`src/rtl/des_decrypt_core_pkg.sv`:
```
// ============================================================================
// Module      : des_decrypt_core_pkg
// Description : DES tables, state encoding and bit-permutation helpers shared
//               by the iterative decryption core and its Feistel round.
// Revision    : 1.0 - initial release
// ============================================================================
`default_nettype none

package des_decrypt_core_pkg;

    typedef enum logic [1:0] {
        ST_IDLE  = 2'd0,
        ST_ROUND = 2'd1,
        ST_DONE  = 2'd2
    } state_t;

    localparam logic [4:0]  c_LAST_ROUND  = 5'd16;

    localparam logic [63:0] c_KAT_KEY     = 64'h133457799BBCDFF1;
    localparam logic [63:0] c_KAT_CIPHER  = 64'h85E813540F0AB405;
    localparam logic [63:0] c_KAT_PLAIN   = 64'h0123456789ABCDEF;
    localparam logic [63:0] c_ZERO_CIPHER = 64'h8CA64DE9C1B123A7;

    // All tables use DES numbering: entry n selects source bit n, bit 1 = MSB.
    localparam int c_IP_TAB [64] = '{
        58, 50, 42, 34, 26, 18, 10,  2, 60, 52, 44, 36, 28, 20, 12,  4,
        62, 54, 46, 38, 30, 22, 14,  6, 64, 56, 48, 40, 32, 24, 16,  8,
        57, 49, 41, 33, 25, 17,  9,  1, 59, 51, 43, 35, 27, 19, 11,  3,
        61, 53, 45, 37, 29, 21, 13,  5, 63, 55, 47, 39, 31, 23, 15,  7};

    localparam int c_FP_TAB [64] = '{
        40,  8, 48, 16, 56, 24, 64, 32, 39,  7, 47, 15, 55, 23, 63, 31,
        38,  6, 46, 14, 54, 22, 62, 30, 37,  5, 45, 13, 53, 21, 61, 29,
        36,  4, 44, 12, 52, 20, 60, 28, 35,  3, 43, 11, 51, 19, 59, 27,
        34,  2, 42, 10, 50, 18, 58, 26, 33,  1, 41,  9, 49, 17, 57, 25};

    localparam int c_PC1_TAB [56] = '{
        57, 49, 41, 33, 25, 17,  9,  1, 58, 50, 42, 34, 26, 18,
        10,  2, 59, 51, 43, 35, 27, 19, 11,  3, 60, 52, 44, 36,
        63, 55, 47, 39, 31, 23, 15,  7, 62, 54, 46, 38, 30, 22,
        14,  6, 61, 53, 45, 37, 29, 21, 13,  5, 28, 20, 12,  4};

    localparam int c_PC2_TAB [48] = '{
        14, 17, 11, 24,  1,  5,  3, 28, 15,  6, 21, 10,
        23, 19, 12,  4, 26,  8, 16,  7, 27, 20, 13,  2,
        41, 52, 31, 37, 47, 55, 30, 40, 51, 45, 33, 48,
        44, 49, 39, 56, 34, 53, 46, 42, 50, 36, 29, 32};

    localparam int c_E_TAB [48] = '{
        32,  1,  2,  3,  4,  5,  4,  5,  6,  7,  8,  9,
         8,  9, 10, 11, 12, 13, 12, 13, 14, 15, 16, 17,
        16, 17, 18, 19, 20, 21, 20, 21, 22, 23, 24, 25,
        24, 25, 26, 27, 28, 29, 28, 29, 30, 31, 32,  1};

    localparam int c_P_TAB [32] = '{
        16,  7, 20, 21, 29, 12, 28, 17,  1, 15, 23, 26,  5, 18, 31, 10,
         2,  8, 24, 14, 32, 27,  3,  9, 19, 13, 30,  6, 22, 11,  4, 25};

    localparam int c_SBOX [8][64] = '{
        '{14,  4, 13,  1,  2, 15, 11,  8,  3, 10,  6, 12,  5,  9,  0,  7,
           0, 15,  7,  4, 14,  2, 13,  1, 10,  6, 12, 11,  9,  5,  3,  8,
           4,  1, 14,  8, 13,  6,  2, 11, 15, 12,  9,  7,  3, 10,  5,  0,
          15, 12,  8,  2,  4,  9,  1,  7,  5, 11,  3, 14, 10,  0,  6, 13},
        '{15,  1,  8, 14,  6, 11,  3,  4,  9,  7,  2, 13, 12,  0,  5, 10,
           3, 13,  4,  7, 15,  2,  8, 14, 12,  0,  1, 10,  6,  9, 11,  5,
           0, 14,  7, 11, 10,  4, 13,  1,  5,  8, 12,  6,  9,  3,  2, 15,
          13,  8, 10,  1,  3, 15,  4,  2, 11,  6,  7, 12,  0,  5, 14,  9},
        '{10,  0,  9, 14,  6,  3, 15,  5,  1, 13, 12,  7, 11,  4,  2,  8,
          13,  7,  0,  9,  3,  4,  6, 10,  2,  8,  5, 14, 12, 11, 15,  1,
          13,  6,  4,  9,  8, 15,  3,  0, 11,  1,  2, 12,  5, 10, 14,  7,
           1, 10, 13,  0,  6,  9,  8,  7,  4, 15, 14,  3, 11,  5,  2, 12},
        '{ 7, 13, 14,  3,  0,  6,  9, 10,  1,  2,  8,  5, 11, 12,  4, 15,
          13,  8, 11,  5,  6, 15,  0,  3,  4,  7,  2, 12,  1, 10, 14,  9,
          10,  6,  9,  0, 12, 11,  7, 13, 15,  1,  3, 14,  5,  2,  8,  4,
           3, 15,  0,  6, 10,  1, 13,  8,  9,  4,  5, 11, 12,  7,  2, 14},
        '{ 2, 12,  4,  1,  7, 10, 11,  6,  8,  5,  3, 15, 13,  0, 14,  9,
          14, 11,  2, 12,  4,  7, 13,  1,  5,  0, 15, 10,  3,  9,  8,  6,
           4,  2,  1, 11, 10, 13,  7,  8, 15,  9, 12,  5,  6,  3,  0, 14,
          11,  8, 12,  7,  1, 14,  2, 13,  6, 15,  0,  9, 10,  4,  5,  3},
        '{12,  1, 10, 15,  9,  2,  6,  8,  0, 13,  3,  4, 14,  7,  5, 11,
          10, 15,  4,  2,  7, 12,  9,  5,  6,  1, 13, 14,  0, 11,  3,  8,
           9, 14, 15,  5,  2,  8, 12,  3,  7,  0,  4, 10,  1, 13, 11,  6,
           4,  3,  2, 12,  9,  5, 15, 10, 11, 14,  1,  7,  6,  0,  8, 13},
        '{ 4, 11,  2, 14, 15,  0,  8, 13,  3, 12,  9,  7,  5, 10,  6,  1,
          13,  0, 11,  7,  4,  9,  1, 10, 14,  3,  5, 12,  2, 15,  8,  6,
           1,  4, 11, 13, 12,  3,  7, 14, 10, 15,  6,  8,  0,  5,  9,  2,
           6, 11, 13,  8,  1,  4, 10,  7,  9,  5,  0, 15, 14,  2,  3, 12},
        '{13,  2,  8,  4,  6, 15, 11,  1, 10,  9,  3, 14,  5,  0, 12,  7,
           1, 15, 13,  8, 10,  3,  7,  4, 12,  5,  6, 11,  0, 14,  9,  2,
           7, 11,  4,  1,  9, 12, 14,  2,  0,  6, 10, 13, 15,  3,  5,  8,
           2,  1, 14,  7,  4, 10,  8, 13, 15, 12,  9,  0,  3,  5,  6, 11}};

    function automatic logic [63:0] perm_ip(input logic [63:0] x);
        logic [63:0] o;
        o = '0;
        for (int i = 0; i < 64; i++) o[6'(63 - i)] = x[6'(64 - c_IP_TAB[i])];
        return o;
    endfunction

    function automatic logic [63:0] perm_fp(input logic [63:0] x);
        logic [63:0] o;
        o = '0;
        for (int i = 0; i < 64; i++) o[6'(63 - i)] = x[6'(64 - c_FP_TAB[i])];
        return o;
    endfunction

    function automatic logic [55:0] perm_pc1(input logic [63:0] x);
        logic [55:0] o;
        o = '0;
        for (int i = 0; i < 56; i++) o[6'(55 - i)] = x[6'(64 - c_PC1_TAB[i])];
        return o;
    endfunction

    function automatic logic [47:0] perm_pc2(input logic [55:0] x);
        logic [47:0] o;
        o = '0;
        for (int i = 0; i < 48; i++) o[6'(47 - i)] = x[6'(56 - c_PC2_TAB[i])];
        return o;
    endfunction

    function automatic logic [47:0] expand(input logic [31:0] x);
        logic [47:0] o;
        o = '0;
        for (int i = 0; i < 48; i++) o[6'(47 - i)] = x[5'(32 - c_E_TAB[i])];
        return o;
    endfunction

    function automatic logic [31:0] perm_p(input logic [31:0] x);
        logic [31:0] o;
        o = '0;
        for (int i = 0; i < 32; i++) o[5'(31 - i)] = x[5'(32 - c_P_TAB[i])];
        return o;
    endfunction

    // Row is the outer bit pair, column the inner four bits of each 6-bit group.
    function automatic logic [31:0] sbox_sub(input logic [47:0] x);
        logic [31:0] o;
        logic [5:0]  six;
        o = '0;
        for (int b = 0; b < 8; b++) begin
            six = x[6'(47 - 6 * b) -: 6];
            o[5'(31 - 4 * b) -: 4] = 4'(c_SBOX[b][{six[5], six[0], six[4:1]}]);
        end
        return o;
    endfunction

    // Decrypt schedule: right-rotate 0,1,2,2,2,2,2,2,1,2,2,2,2,2,2,1 before rounds 1..16.
    function automatic logic [1:0] rot_amount(input logic [4:0] round_idx);
        case (round_idx)
            5'd1:                 return 2'd0;
            5'd2, 5'd9, 5'd16:    return 2'd1;
            default:              return 2'd2;
        endcase
    endfunction

    function automatic logic [27:0] rotr28(input logic [27:0] x, input logic [1:0] n);
        case (n)
            2'd1:    return {x[0], x[27:1]};
            2'd2:    return {x[1:0], x[27:2]};
            default: return x;
        endcase
    endfunction

endpackage

`default_nettype wire

```
`src/rtl/des_decrypt_core_round.sv`:
```
// ============================================================================
// Module      : des_round
// Description : One combinational DES Feistel round: L' = R, R' = L ^ f(R, K).
// Revision    : 1.0 - initial release
// ============================================================================
`default_nettype none

module des_round
    import des_decrypt_core_pkg::*;
(
    input  logic [31:0] i_l,
    input  logic [31:0] i_r,
    input  logic [47:0] i_k,
    output logic [31:0] o_l,
    output logic [31:0] o_r
);

    logic [47:0] w_mixed;
    logic [31:0] w_subst;
    logic [31:0] w_f;

    assign w_mixed = expand(i_r) ^ i_k;
    assign w_subst = sbox_sub(w_mixed);
    assign w_f     = perm_p(w_subst);

    assign o_l = i_r;
    assign o_r = i_l ^ w_f;

endmodule

`default_nettype wire

```
`src/rtl/des_decrypt_core.sv`:
```
// ============================================================================
// Module      : des_decrypt_core
// Description : Iterative DES decryption, one Feistel round per clock with
//               reverse-order subkeys generated on the fly.
// Revision    : 1.0 - initial release
// ============================================================================
`default_nettype none

module des_decrypt_core
    import des_decrypt_core_pkg::*;
(
    input  logic        clk,
    input  logic        rst_n,
    input  logic        in_valid,
    output logic        in_ready,
    input  logic [63:0] key,
    input  logic [63:0] cipher,
    output logic        out_valid,
    input  logic        out_ready,
    output logic [63:0] plain,
    output logic        busy
);

    state_t      r_state;
    state_t      w_state_next;
    logic [31:0] r_l;
    logic [31:0] r_r;
    logic [27:0] r_c;
    logic [27:0] r_d;
    logic [4:0]  r_cnt;
    logic [63:0] r_plain;

    logic [63:0] w_ip;
    logic [55:0] w_cd;
    logic [1:0]  w_rot;
    logic [27:0] w_c_rot;
    logic [27:0] w_d_rot;
    logic [47:0] w_subkey;
    logic [31:0] w_l_next;
    logic [31:0] w_r_next;
    logic        w_accept;
    logic        w_last;

    assign w_accept = (r_state == ST_IDLE) && in_valid;
    assign w_last   = (r_cnt == c_LAST_ROUND);

    assign w_ip     = perm_ip(cipher);
    assign w_cd     = perm_pc1(key);

    // Rotation is applied combinationally so round 1 sees the unrotated C/D.
    assign w_rot    = rot_amount(r_cnt);
    assign w_c_rot  = rotr28(r_c, w_rot);
    assign w_d_rot  = rotr28(r_d, w_rot);
    assign w_subkey = perm_pc2({w_c_rot, w_d_rot});

    des_round u_round (
        .i_l (r_l),
        .i_r (r_r),
        .i_k (w_subkey),
        .o_l (w_l_next),
        .o_r (w_r_next)
    );

    always_ff @(posedge clk or negedge rst_n) begin
        if (!rst_n) begin
            r_state <= ST_IDLE;
        end else begin
            r_state <= w_state_next;
        end
    end

    always_comb begin
        w_state_next = r_state;
        case (r_state)
            ST_IDLE:  if (in_valid)  w_state_next = ST_ROUND;
            ST_ROUND: if (w_last)    w_state_next = ST_DONE;
            ST_DONE:  if (out_ready) w_state_next = ST_IDLE;
            default:                 w_state_next = ST_IDLE;
        endcase
    end

    always_ff @(posedge clk or negedge rst_n) begin
        if (!rst_n) begin
            r_l     <= '0;
            r_r     <= '0;
            r_c     <= '0;
            r_d     <= '0;
            r_cnt   <= '0;
            r_plain <= '0;
        end else if (w_accept) begin
            r_l     <= w_ip[63:32];
            r_r     <= w_ip[31:0];
            r_c     <= w_cd[55:28];
            r_d     <= w_cd[27:0];
            r_cnt   <= 5'd1;
        end else if (r_state == ST_ROUND) begin
            r_l     <= w_l_next;
            r_r     <= w_r_next;
            r_c     <= w_c_rot;
            r_d     <= w_d_rot;
            if (w_last) begin
                // Final swap undone: preoutput is R16 || L16.
                r_plain <= perm_fp({w_r_next, w_l_next});
            end else begin
                r_cnt   <= r_cnt + 5'd1;
            end
        end else if ((r_state == ST_DONE) && out_ready) begin
            r_cnt   <= '0;
        end
    end

    assign in_ready  = (r_state == ST_IDLE);
    assign out_valid = (r_state == ST_DONE);
    assign busy      = (r_state == ST_ROUND);
    assign plain     = r_plain;

endmodule

`default_nettype wire
```
`config.mk`:
```
export PLATFORM = ihp-sg13g2
export DESIGN_NAME = des_decrypt_core
export DESIGN_NICKNAME = d
export VERILOG_FILES = /design/src/rtl/des_decrypt_core_pkg.sv /design/src/rtl/des_decrypt_core_round.sv /design/src/rtl/des_decrypt_core.sv
export SDC_FILE = /design/constraint.sdc
export NUM_CORES = 1
export LEC_CHECK = 0
export BUFFER_PORTS_ARGS = -buffer_cell sg13g2_buf_4
export CORE_MARGIN = 30
export CORE_UTILIZATION = 55
export CTS_BUF_LIST = sg13g2_buf_4 sg13g2_buf_8
export DETAILED_ROUTE_END_ITERATION = 12
export PLACE_DENSITY = 0.91
export SYNTH_ARGS = -nofsm -noshare
export SYNTH_HDL_FRONTEND = slang
export SYNTH_SLANG_ARGS = --single-unit
```
`constraint.sdc`:
```
create_clock -name clk -period 2.7 [get_ports clk]
set_clock_uncertainty 0.05 [all_clocks]
set_input_delay 0.405 -clock clk [delete_from_list [all_inputs] [get_ports clk]]
set_output_delay 0.405 -clock clk [all_outputs]
set_load 0.01 [all_outputs]
```
`ihp-sg13g2_excerpts/config.mk`:
```
# From ihp-sg13g2/config.mk (excerpt)
# The design's config.mk overrides what is set with ?=.
export DONT_USE_CELLS += \
sg13g2_lgcp_1 \
sg13g2_sighold \
sg13g2_slgcp_1 \
sg13g2_dfrbp_2
export MIN_ROUTING_LAYER    ?= Metal2
export MAX_ROUTING_LAYER    ?= Metal5
```
`ihp-sg13g2_excerpts/tech.lef`:
```
# From ihp-sg13g2/lef/sg13g2_tech.lef (excerpt)
LAYER Metal2
  TYPE ROUTING ;
  DIRECTION VERTICAL ;
  PITCH 0.48 ;
  WIDTH 0.20 ;
END Metal2
LAYER Metal3
  TYPE ROUTING ;
  DIRECTION HORIZONTAL ;
  PITCH 0.42 ;
  WIDTH 0.20 ;
END Metal3
LAYER Metal4
  TYPE ROUTING ;
  DIRECTION VERTICAL ;
  PITCH 0.48 ;
  WIDTH 0.20 ;
END Metal4
LAYER Metal5
  TYPE ROUTING ;
  DIRECTION HORIZONTAL ;
  PITCH 0.42 ;
  WIDTH 0.20 ;
END Metal5
# From ihp-sg13g2/lef/sg13g2_stdcell.lef (excerpt)
SITE CoreSite
  CLASS CORE ;
  SIZE 0.48 BY 3.78 ;
END CoreSite
```
`ihp-sg13g2_excerpts/setRC.tcl`:
```
# From ihp-sg13g2/setRC.tcl (excerpt)
# kohm/um and pF/um, for estimates until the routed wires are extracted.
set_layer_rc -layer Metal2 -resistance 2.53519E-03 -capacitance 1.69121E-04
set_layer_rc -layer Metal3 -resistance 1.54329E-03 -capacitance 1.82832E-04
set_layer_rc -layer Metal4 -resistance 6.31424E-04 -capacitance 1.66454E-04
set_layer_rc -layer Metal5 -resistance 6.84051E-04 -capacitance 8.57431E-05
set_wire_rc -signal -resistance 2.07259E-03 -capacitance 1.73072E-04
set_wire_rc -clock -resistance 2.48603E-03 -capacitance 1.44812E-04
```
`ihp-sg13g2_excerpts/cells.lib`:
```
/* An excerpt, not the whole library; the values are those that the flow read. It holds, for a
   selection of cell families, the type with the most total area after synthesis of run 1. It also
   covers part of the worst setup path after layout of run 1. Some of that path's arcs have their
   delay table, with only the index points near the path's slews and loads. Of an arc's conditions,
   only those that set its delay on the path are kept. Further tables are examples, with their first
   few index points only. Everything else is left out. */
/* ihp-sg13g2/lib/sg13g2_stdcell_typ_1p20V_25C.lib */
library (sg13g2_stdcell_typ_1p20V_25C) {
  delay_model : table_lookup;
  capacitive_load_unit (1,pf);
  leakage_power_unit : "1pW";
  time_unit : "1ns";
  voltage_unit : "1V";
  nom_temperature : 25;
  nom_voltage : 1.2;
  operating_conditions (sg13g2_stdcell_typ_1p20V_25C) {
    process : 1;
    temperature : 25;
    voltage : 1.2;
  }
  lu_table_template (TIMING_DELAY_7x7ds1) {
    variable_1 : input_net_transition;
    variable_2 : total_output_net_capacitance;
  }
  power_lut_template (passive_POWER_7x1ds1) {
    variable_1 : input_transition_time;
  }
  cell (sg13g2_a221oi_1) {
    area : 14.5152;
    cell_leakage_power : 157.856;
    pin (Y) {
      direction : "output";
      function : "!((A1*A2)+(B1*B2)+C1)";
      timing () {
        related_pin : "A2";
        timing_sense : negative_unate;
        timing_type : combinational;
        when : "(A1 * !B1 * !B2 * !C1)";
        cell_fall (TIMING_DELAY_7x7ds1) {
          index_1 ("0.0186, 0.0966");
          index_2 ("0.001, 0.0234");
          values ( \
            "0.0552026, 0.155315", \
            "0.0883934, 0.192661" \
          );
        }
      }
    }
    pin (A1) {
      direction : "input";
      capacitance : 0.00296655;
    }
    pin (A2) {
      direction : "input";
      capacitance : 0.00300247;
    }
    pin (B1) {
      direction : "input";
      capacitance : 0.00292453;
    }
    pin (B2) {
      direction : "input";
      capacitance : 0.00302059;
    }
    pin (C1) {
      direction : "input";
      capacitance : 0.0028559;
    }
  }
  cell (sg13g2_buf_1) {
    area : 7.2576;
    cell_leakage_power : 110.317;
    pin (X) {
      direction : "output";
      function : "A";
      timing () {
        related_pin : "A";
        timing_sense : positive_unate;
        timing_type : combinational;
        cell_rise (TIMING_DELAY_7x7ds1) {
          index_1 ("0.174, 0.3294, 0.6408, 1.263");
          index_2 ("0.001, 0.0234, 0.039");
          values ( \
            "0.103788, 0.170779, 0.214343", \
            "0.132908, 0.202704, 0.246186", \
            "0.172056, 0.249008, 0.292117", \
            "0.224761, 0.315172, 0.358203" \
          );
        }
      }
    }
    pin (A) {
      direction : "input";
      capacitance : 0.00226339;
    }
  }
  cell (sg13g2_dfrbpq_1) {
    area : 48.9888;
    cell_leakage_power : 510.516;
    pin (Q) {
      direction : "output";
      function : "IQ";
      timing () {
        related_pin : "CLK";
        timing_sense : non_unate;
        timing_type : rising_edge;
        cell_fall (TIMING_DELAY_7x7ds1) {
          index_1 ("0.0186, 0.0966");
          index_2 ("0.001, 0.0234");
          values ( \
            "0.154285, 0.209118", \
            "0.191894, 0.246853" \
          );
        }
      }
    }
    pin (CLK) {
      direction : "input";
      capacitance : 0.00276968;
      internal_power () {
        rise_power (passive_POWER_7x1ds1) {
          index_1 ("0.0186, 0.0966");
          values ( \
            "0.0110468, 0.0106605" \
          );
        }
      }
    }
    pin (D) {
      direction : "input";
      capacitance : 0.00141962;
    }
    pin (RESET_B) {
      direction : "input";
      capacitance : 0.00508666;
    }
    ff (IQ,IQN) {
      clear : "RESET_B'";
      clocked_on : "CLK";
      next_state : "D";
    }
  }
  cell (sg13g2_nand2_1) {
    area : 7.2576;
    cell_leakage_power : 81.2456;
    pin (Y) {
      direction : "output";
      function : "!(A*B)";
    }
    pin (A) {
      direction : "input";
      capacitance : 0.00288593;
    }
    pin (B) {
      direction : "input";
      capacitance : 0.00297812;
    }
  }
  cell (sg13g2_nor3_1) {
    area : 9.072;
    pin (Y) {
      direction : "output";
      function : "!(A+B+C)";
      timing () {
        related_pin : "A";
        timing_sense : negative_unate;
        timing_type : combinational;
        cell_fall (TIMING_DELAY_7x7ds1) {
          index_1 ("0.0186, 0.0966");
          index_2 ("0.001, 0.0234, 0.039");
          values ( \
            "0.0278029, 0.0786997, 0.112268", \
            "0.0590057, 0.125673, 0.161481" \
          );
        }
      }
    }
    pin (A) {
      direction : "input";
      capacitance : 0.00301098;
    }
    pin (B) {
      direction : "input";
      capacitance : 0.00302226;
    }
    pin (C) {
      direction : "input";
      capacitance : 0.00289876;
    }
  }
  cell (sg13g2_o21ai_1) {
    area : 9.072;
    cell_leakage_power : 126.64;
    pin (Y) {
      direction : "output";
      function : "!((A1+A2)*B1)";
      timing () {
        related_pin : "A2";
        timing_sense : negative_unate;
        timing_type : combinational;
        cell_rise (TIMING_DELAY_7x7ds1) {
          index_1 ("0.0186, 0.0966, 0.174");
          index_2 ("0.001, 0.0234, 0.039");
          values ( \
            "0.0584838, 0.216364, 0.323736", \
            "0.0878974, 0.251992, 0.359716", \
            "0.108542, 0.286795, 0.394957" \
          );
        }
      }
    }
    pin (A1) {
      direction : "input";
      capacitance : 0.00337155;
    }
    pin (A2) {
      direction : "input";
      capacitance : 0.0033406;
    }
    pin (B1) {
      direction : "input";
      capacitance : 0.00320963;
    }
  }
  cell (sg13g2_xnor2_1) {
    area : 14.5152;
    pin (Y) {
      direction : "output";
      function : "!(A^B)";
      timing () {
        related_pin : "B";
        timing_sense : positive_unate;
        timing_type : combinational;
        when : "A";
        cell_rise (TIMING_DELAY_7x7ds1) {
          index_1 ("0.174, 0.3294");
          index_2 ("0.001, 0.0234, 0.039");
          values ( \
            "0.121679, 0.190904, 0.234317", \
            "0.151833, 0.223555, 0.266759" \
          );
        }
      }
      timing () {
        related_pin : "B";
        timing_sense : non_unate;
        timing_type : combinational;
        cell_rise (TIMING_DELAY_7x7ds1) {
          index_1 ("0.0966, 0.174, 0.3294");
          index_2 ("0.001, 0.0234, 0.039");
          values ( \
            "0.0754391, 0.216223, 0.306536", \
            "0.0931871, 0.250497, 0.341779", \
            "0.117208, 0.310498, 0.410206" \
          );
        }
      }
    }
    pin (A) {
      direction : "input";
      capacitance : 0.00562179;
    }
    pin (B) {
      direction : "input";
      capacitance : 0.00508831;
    }
  }
}
```
# Use of the excerpt's cells after synthesis of run 1
# synth_cells_by_type
cell,count,total_area_um2
dfrbpq_1,86,4213.0
o21ai_1,87,789.3
buf_1,83,602.4
nand2_1,63,457.2
a221oi_1,28,406.4
xnor2_1,25,362.9
nor3_1,22,199.6
types not in the excerpt (26),329,3629.3
total,723,10660.1

# Cell delays on the worst setup path of the routed design of run 1
# Extracted parasitics: loads include the wires, and delays are computed at the effective capacitance, not at the whole load.
# layout_launch
kind,reg2reg
launch_clock_arrival_ns,0.2263
# layout_arcs
cell,arc,edge_in_out,input_wire_delay_ns,input_transition_ns,load_pF,arc_delay_ns
dfrbpq_1,CLK->Q,rise->fall,0.0000,0.0308,0.0210,0.2089
nor3_1,A->Y,fall->rise,0.0002,0.0721,0.0273,0.3284
buf_1,A->X,rise->rise,0.0004,0.3642,0.0200,0.1971
a221oi_1,A2->Y,rise->fall,0.0002,0.0938,0.0100,0.1289
nor4_2,A->Y,fall->rise,0.0001,0.1147,0.0225,0.2702
xnor2_1,B->Y,rise->rise,0.0004,0.2406,0.0323,0.3302
buf_1,A->X,rise->rise,0.0006,0.3054,0.0166,0.1767
nor3_1,A->Y,rise->fall,0.0001,0.0804,0.0045,0.0624
o21ai_1,A2->Y,fall->rise,0.0000,0.0728,0.0046,0.1050
o21ai_1,B1->Y,rise->fall,0.0000,0.0867,0.0049,0.0682
a221oi_1,B1->Y,fall->rise,0.0000,0.0639,0.0134,0.2225
xnor2_1,B->Y,rise->rise,0.0002,0.2261,0.0048,0.1436
o21ai_1,A2->Y,rise->fall,0.0000,0.1005,0.0032,0.0736
# layout_capture
t_arrival_ns,2.5447
required_time_ns,2.7514
setup_slack_ns,0.2066

==> results of run 1 <==
[layer usage]
metal | vias up | routed length [um] | GRT usage, %
Metal3 | 255 | 10400 | 12.3
Metal2 | 2484 | 11200 | 19.2
Metal5 | - | 34 | 0
Metal4 | 9 | 1320 | 0.145
Metal1 | 2695 | - | -
[stage by stage]
step                util, %  hold WS, ns  instance area, sq um
finish                 61.6        0.238                 11600
global route           61.6        0.248                 11600
CTS                    61.4        0.236                 11600
detailed placement     59.0        0.228                 11100
global placement       59.0        0.225                 11100
floorplan                 -        0.213                 11000
[layout make-up]
cell class | count | area, sq um | area share, %
inverters | 52 | 283 | 2.44
clock buffers | 17 | 401 | 3.45
multi-input cells | 471 | 4980 | 42.8
repair buffers | 134 | 1340 | 11.6
tie cells | 48 | 348 | 3.00
flip-flops and latches | 86 | 4210 | 36.3
clock inverters | 10 | 54.4 | 0.468
[placed cells by master (no fill, tap or decap), types with 22 or more instances in the layout]
cell and n:
a221oi_1 28, a22oi_1 36, buf_1 79, nor2_1 23, nor3_1 22, tielo 48, buf_4 50, dfrbpq_1 86
nand2_1 63, xnor2_1 25, nand3_1 37, nor4_1 31, inv_1 62, o21ai_1 87
[what timing repair did]
item	4_1_cts	5_1_grt
gates resized for setup	0	3
hold endpoints to repair	0	0
endpoints found under the setup margin	0	3
[kinds of logic (layout without fill, tap and decap cells)]
group	count (synthesis)	in the layout	share of synthesized area (%)
buffers and inverters	165	213	14.0
other	1	48	0.0681
AOI/OAI and AO/OA	177	177	17.5
xor gates and xnor gates	37	37	5.04
DFF	86	86	39.5
muxes	18	18	3.06
and+or+nand+nor	239	239	20.8
[flip-flops by register name, indices dropped and copies added, names as in the netlist]
register and flops:
r_r 20, r_d 28, plain 16, r_cnt 5, r_state 2, r_l 15
[path summary, 6_finish.rpt]
path | from | end | slack, ns | cells past startpoint
hold reg to reg | r_l[21]$_DFFE_PN0P_ | r_l[21]$_DFFE_PN0P_ | 0.24 | 2
setup reg to reg | r_cnt[0]$_DFFE_PN0P_ | r_r[3]$_DFFE_PN0P_ | 0.21 | 12
max in group asynchronous | rst_n | r_d[17]$_DFFE_PN0P_ | 1.54 | 4
setup / recovery | r_cnt[0]$_DFFE_PN0P_ | r_r[3]$_DFFE_PN0P_ | 0.21 | 12
hold / removal | r_l[21]$_DFFE_PN0P_ | r_l[21]$_DFFE_PN0P_ | 0.24 | 2
min in group asynchronous | rst_n | plain[23]$_DFFE_PN0P_ | 0.33 | 1
[worst reg2reg max path, delay by kind of cell (launching register included)]
family	cells	stage delay (ns)
AOI/OAI and AO/OA	5	0.60
and+or+nand+nor	3	0.66
buffers and inverters	2	0.38
DFF	1	0.21
xor gates and xnor gates	2	0.47
==> flow_summary_export.csv, run 1 <==
group,metric,value,unit
synth,ys.flop_type,"dfrbpq_1",
place,place_inst,791,
cells_and_area,drive_above_1_share,10.3,%
drt,wl_per_cell,28.0,um
place,hpwlAfterDp,18.3,mm
global_route,grt_start_max_net_pins,17,
floorplanning,dieArea,39700,sq um
global_route,grt_usage,7.73,%
synth,synth_area,10700,sq um
cts,cts_sinks,86,
setup_path,cp-end-kind,"register",
run,cap_violations,0,
cts,cts_setup_buffers,0,
cts,cts_root_buf,"buf_8",
floorplanning,die_w,199,um
drt,dr.pass1.iters,5,
timing,maxSlewViolCount,0,
drt,avgViaCountPerCell,6.65,
synth,yosys-top-cells-area,"dfrbpq_1 40%, o21ai_1 7.4%, buf_1 5.7%",
drt,num_vias,5443,
synth,yosysMostFrequentCell,"o21ai_1",
synth,synth_top_cell_area_share,39.5,%
floorplanning,coreArea,18900,sq um
setup_path,crit_chain,"nor3_1 > buf_1 > a221oi_1 > nor4_2 > xnor2_1 > buf_1 > nor3_1 > o21ai_1 > o21ai_1 > a221oi_1 > xnor2_1 > o21ai_1",
setup_path,cp.arrival,2.54,ns
place,place.gp.congestion,0.540,
floorplanning,io_pins,199,
global_route,grt_pass1_wl,35.6,mm
drt,drt_iter0_drc,498,
synth,yosys_warnings,2,
cts,cts.clk_slew.worst_paths,0.03,ns
place,pre_cts_ws,0.191,ns
drt,routed_wl,22.9,mm
timing,tightest_slew,0.401,ns
synth,post_synth_num_cell_types,33,
setup_path,crit_type,"reg -> reg",
floorplanning,tap_cells,0,
setup_path,critPathBufInv,2,
status,status,"finished, violations left",
cells_and_area,area_growth_syn_to_layout,8.99,%
min_path,hp-class,"reg -> reg",
global_route,antenna_found_initial,0,
synth,postSynthAreaPerCell,14.7,sq um
drt,drc_errors,0,
setup_path,critPathMaxFanout,6,
setup_path,crit_required,2.75,ns
synth,yosys-top-cells-count,"87 x o21ai_1, 86 x dfrbpq_1, 83 x buf_1",
timing,timing.setup.tns,0,ns
cells_and_area,layout.cells.non_filler,818,
place,port-buffer-count,50,
setup_path,cp-start-kind,"register",
cts,clkLatencyLatePin,0.23,ns
setup_path,critPathTopFamily,"simple AND/OR/NAND/NOR gates",
cts,cts.htree.levels,4,
timing,hold_viol,0,
drt,antenna_left,0,
cts,ctsHoldBuffers,0,
floorplanning,num_rows,36,
synth,synth_top_cell_by_area,"dfrbpq_1",
setup_path,crit_slowest_cell,"nor3_1",
timing,rsz0062_at_grt,"no",
timing,setup_violations,0,
setup_path,critical_path.max_stage_delay,0.33,ns
global_route,grt-ovfl-total,0,
cts,cts_tree,"built",
synth,ys_seq_elements,86,
cells_and_area,diodes,0,
timing,fin_crit,2.49,ns
floorplanning,dieHeight,199,um
cells_and_area,nFillCells,920,
timing,timing.fmax,401,MHz
global_route,grt_pass1_vias,5335,
timing,relSlewSlack,84.0,%
cts,clockBufferDepth,2,
timing,fin_ws,0.207,ns
floorplanning,start_util,56.5,%
setup_path,path_common_cell,"o21ai_1",
timing,drv_fanout,1,
status,violations,"fanout limit",
cts,cts_buffers,17,
cells_and_area,nNetsFinal,942,
synth,ys_seq_area_share,39.5,%
synth,synthCells,723,
timing,finalCritPeriodShare,92.3,%
Power of run 1 is not shown: default switching activity piles up to over one toggle a cycle in this logic, so the estimate is an artifact.
==> run 2, diff against run 1 <==
--- a/config.mk
+++ b/config.mk
@@ -6,6 +6,7 @@
 export NUM_CORES = 1
 export LEC_CHECK = 0
 export BUFFER_PORTS_ARGS = -buffer_cell sg13g2_buf_4
+export CORE_ASPECT_RATIO = 0.6
 export CORE_MARGIN = 30
 export CORE_UTILIZATION = 55
 export CTS_BUF_LIST = sg13g2_buf_4 sg13g2_buf_8
==> flow_summary_export.csv, run 2 (same netlist as run 1, synthesis figures left out) <==
group,metric,value,unit
timing,setup_violations,0,
cells_and_area,multi_input_area,4950,sq um
status,violations,"fanout limit",
drt,dr.pass1.iters,5,
global_route,grt_usage,7.74,%
floorplanning,dieHeight,168,um
floorplanning,die_w,240,um
drt,antenna_left,0,
place,hpwlAfterDp,19.3,mm
floorplanning,num_rows,28,
global_route,grt_pass1_wl,36.5,mm
setup_path,cp.arrival,2.62,ns
timing,drv_fanout,1,
setup_path,crit_type,"reg -> reg",
cts,cts.clk_slew.worst_paths,0.03,ns
setup_path,crit_required,2.76,ns
cts,ctsHoldBuffers,0,
cts,cts_buffers,17,
global_route,antenna_found_initial,0,
cells_and_area,largest_reg_flops,28,
cts,clkLatencyLatePin,0.24,ns
timing,timing.setup.tns,0,ns
cts,cts.htree.levels,4,
drt,avgViaCountPerCell,6.63,
cts,cts_resized,0,
floorplanning,start_util,56.3,%
place,place.gp.congestion,0.531,
floorplanning,dieArea,40200,sq um
min_path,hp-class,"reg -> reg",
status,status,"finished, violations left",
cells_and_area,drive_above_1_share,9.60,%
cells_and_area,ff_latch_area,4210,sq um
cts,cts_tree,"built",
timing,finalCritPeriodShare,95.1,%
timing,rsz0062_at_grt,"no",
cts,cts_setup_buffers,0,
run,cap_violations,0,
cells_and_area,nFillCells,990,
drt,drc_errors,0,
timing,fin_crit,2.57,ns
drt,routed_wl,24.0,mm
global_route,grt-ovfl-total,0,
cells_and_area,final_cell_mix,"87 x o21ai_1, 86 x buf_1, 86 x dfrbpq_1, 63 x nand2_1, 62 x inv_1",
setup_path,cp-start-kind,"register",
timing,maxSlewViolCount,0,
cells_and_area,top_register,"r_d",
cts,clockBufferDepth,2,
cells_and_area,area_growth_syn_to_layout,9.04,%
timing,tightest_slew,0.431,ns
setup_path,cp-end-kind,"register",
drt,drt_iter0_drc,400,
drt,num_vias,5460,
floorplanning,coreArea,18900,sq um
cts,cts_root_buf,"buf_8",
floorplanning,tap_cells,0,
cells_and_area,nNetsFinal,947,
place,port-buffer-count,50,
global_route,grt_pass1_vias,5313,
cells_and_area,diodes,0,
timing,relSlewSlack,82.8,%
drt,wl_per_cell,29.2,um
timing,hold_viol,0,
global_route,grt_start_max_net_pins,17,
cts,cts_sinks,86,
floorplanning,io_pins,199,
setup_path,critPathMaxFanout,8,
timing,timing.fmax,390,MHz
cells_and_area,final_common_cell,"o21ai_1",
-- run 2: cell types whose count changed in the layout (fill, tap and decap cells not counted), sizes merged --
cell,change
buf,+5
-- run 2: area by class of cell --
cell class / instances / area share, %
Clock buffer: 17 / 3.45
Clock inverter: 10 / 0.468
Inverter: 52 / 2.43
Multi-Input combinational cell: 471 / 42.6
Sequential cell: 86 / 36.2
Tie cell: 48 / 3.00
Timing Repair Buffer: 139 / 11.8
-- run 2: routing by layer --
layer   track usage (%)  wire length (um)
Metal3             12.9             10600
Metal5                0               103
Metal2             18.6             12100
Metal4           0.0430              1190
-- run 2: worst paths after layout --
check	cells past startpoint	to	slack, ns	from
worst max-delay path	10	r_r[5]$_DFFE_PN0P_	0.13	r_cnt[4]$_DFFE_PN0P_
worst min-delay path	2	r_l[29]$_DFFE_PN0P_	0.24	r_l[29]$_DFFE_PN0P_
worst max register to register	10	r_r[5]$_DFFE_PN0P_	0.13	r_cnt[4]$_DFFE_PN0P_
min in group asynchronous	1	r_r[6]$_DFFE_PN0P_	0.33	rst_n
worst min register to register	2	r_l[29]$_DFFE_PN0P_	0.24	r_l[29]$_DFFE_PN0P_
max in group asynchronous	4	r_d[1]$_DFFE_PN0P_	1.51	rst_n
-- run 2: critical path: stages (launching register included) --
cell,delay [ns]
dfrbpq_1,0.27
xor2_1,0.18
buf_1,0.19
a22oi_1,0.28
a221oi_1,0.44
xnor2_1,0.34
a21oi_1,0.13
mux2_1,0.14
a221oi_1,0.18
xor2_1,0.16
o21ai_1,0.07
-- run 2: through the flow --
| stage | area, sq um | utilization [%] | worst slack (ns) | hold WS [ns] | std cells |
|---|---|---|---|---|---|
| 2_1_floorplan | 11000 | - | 0.756 | 0.213 | 770 |
| 3_3_place_gp | 11200 | 58.9 | 0.282 | 0.225 | 796 |
| 3_5_place_dp | 11200 | 58.9 | 0.189 | 0.230 | 796 |
| 4_1_cts | 11600 | 61.3 | 0.167 | 0.242 | 823 |
| 5_1_grt | 11600 | 61.3 | 0.00307 | 0.252 | 823 |
| 6_report | 11600 | 61.3 | 0.133 | 0.240 | 823 |
Power of run 2 is left out for the same reason.
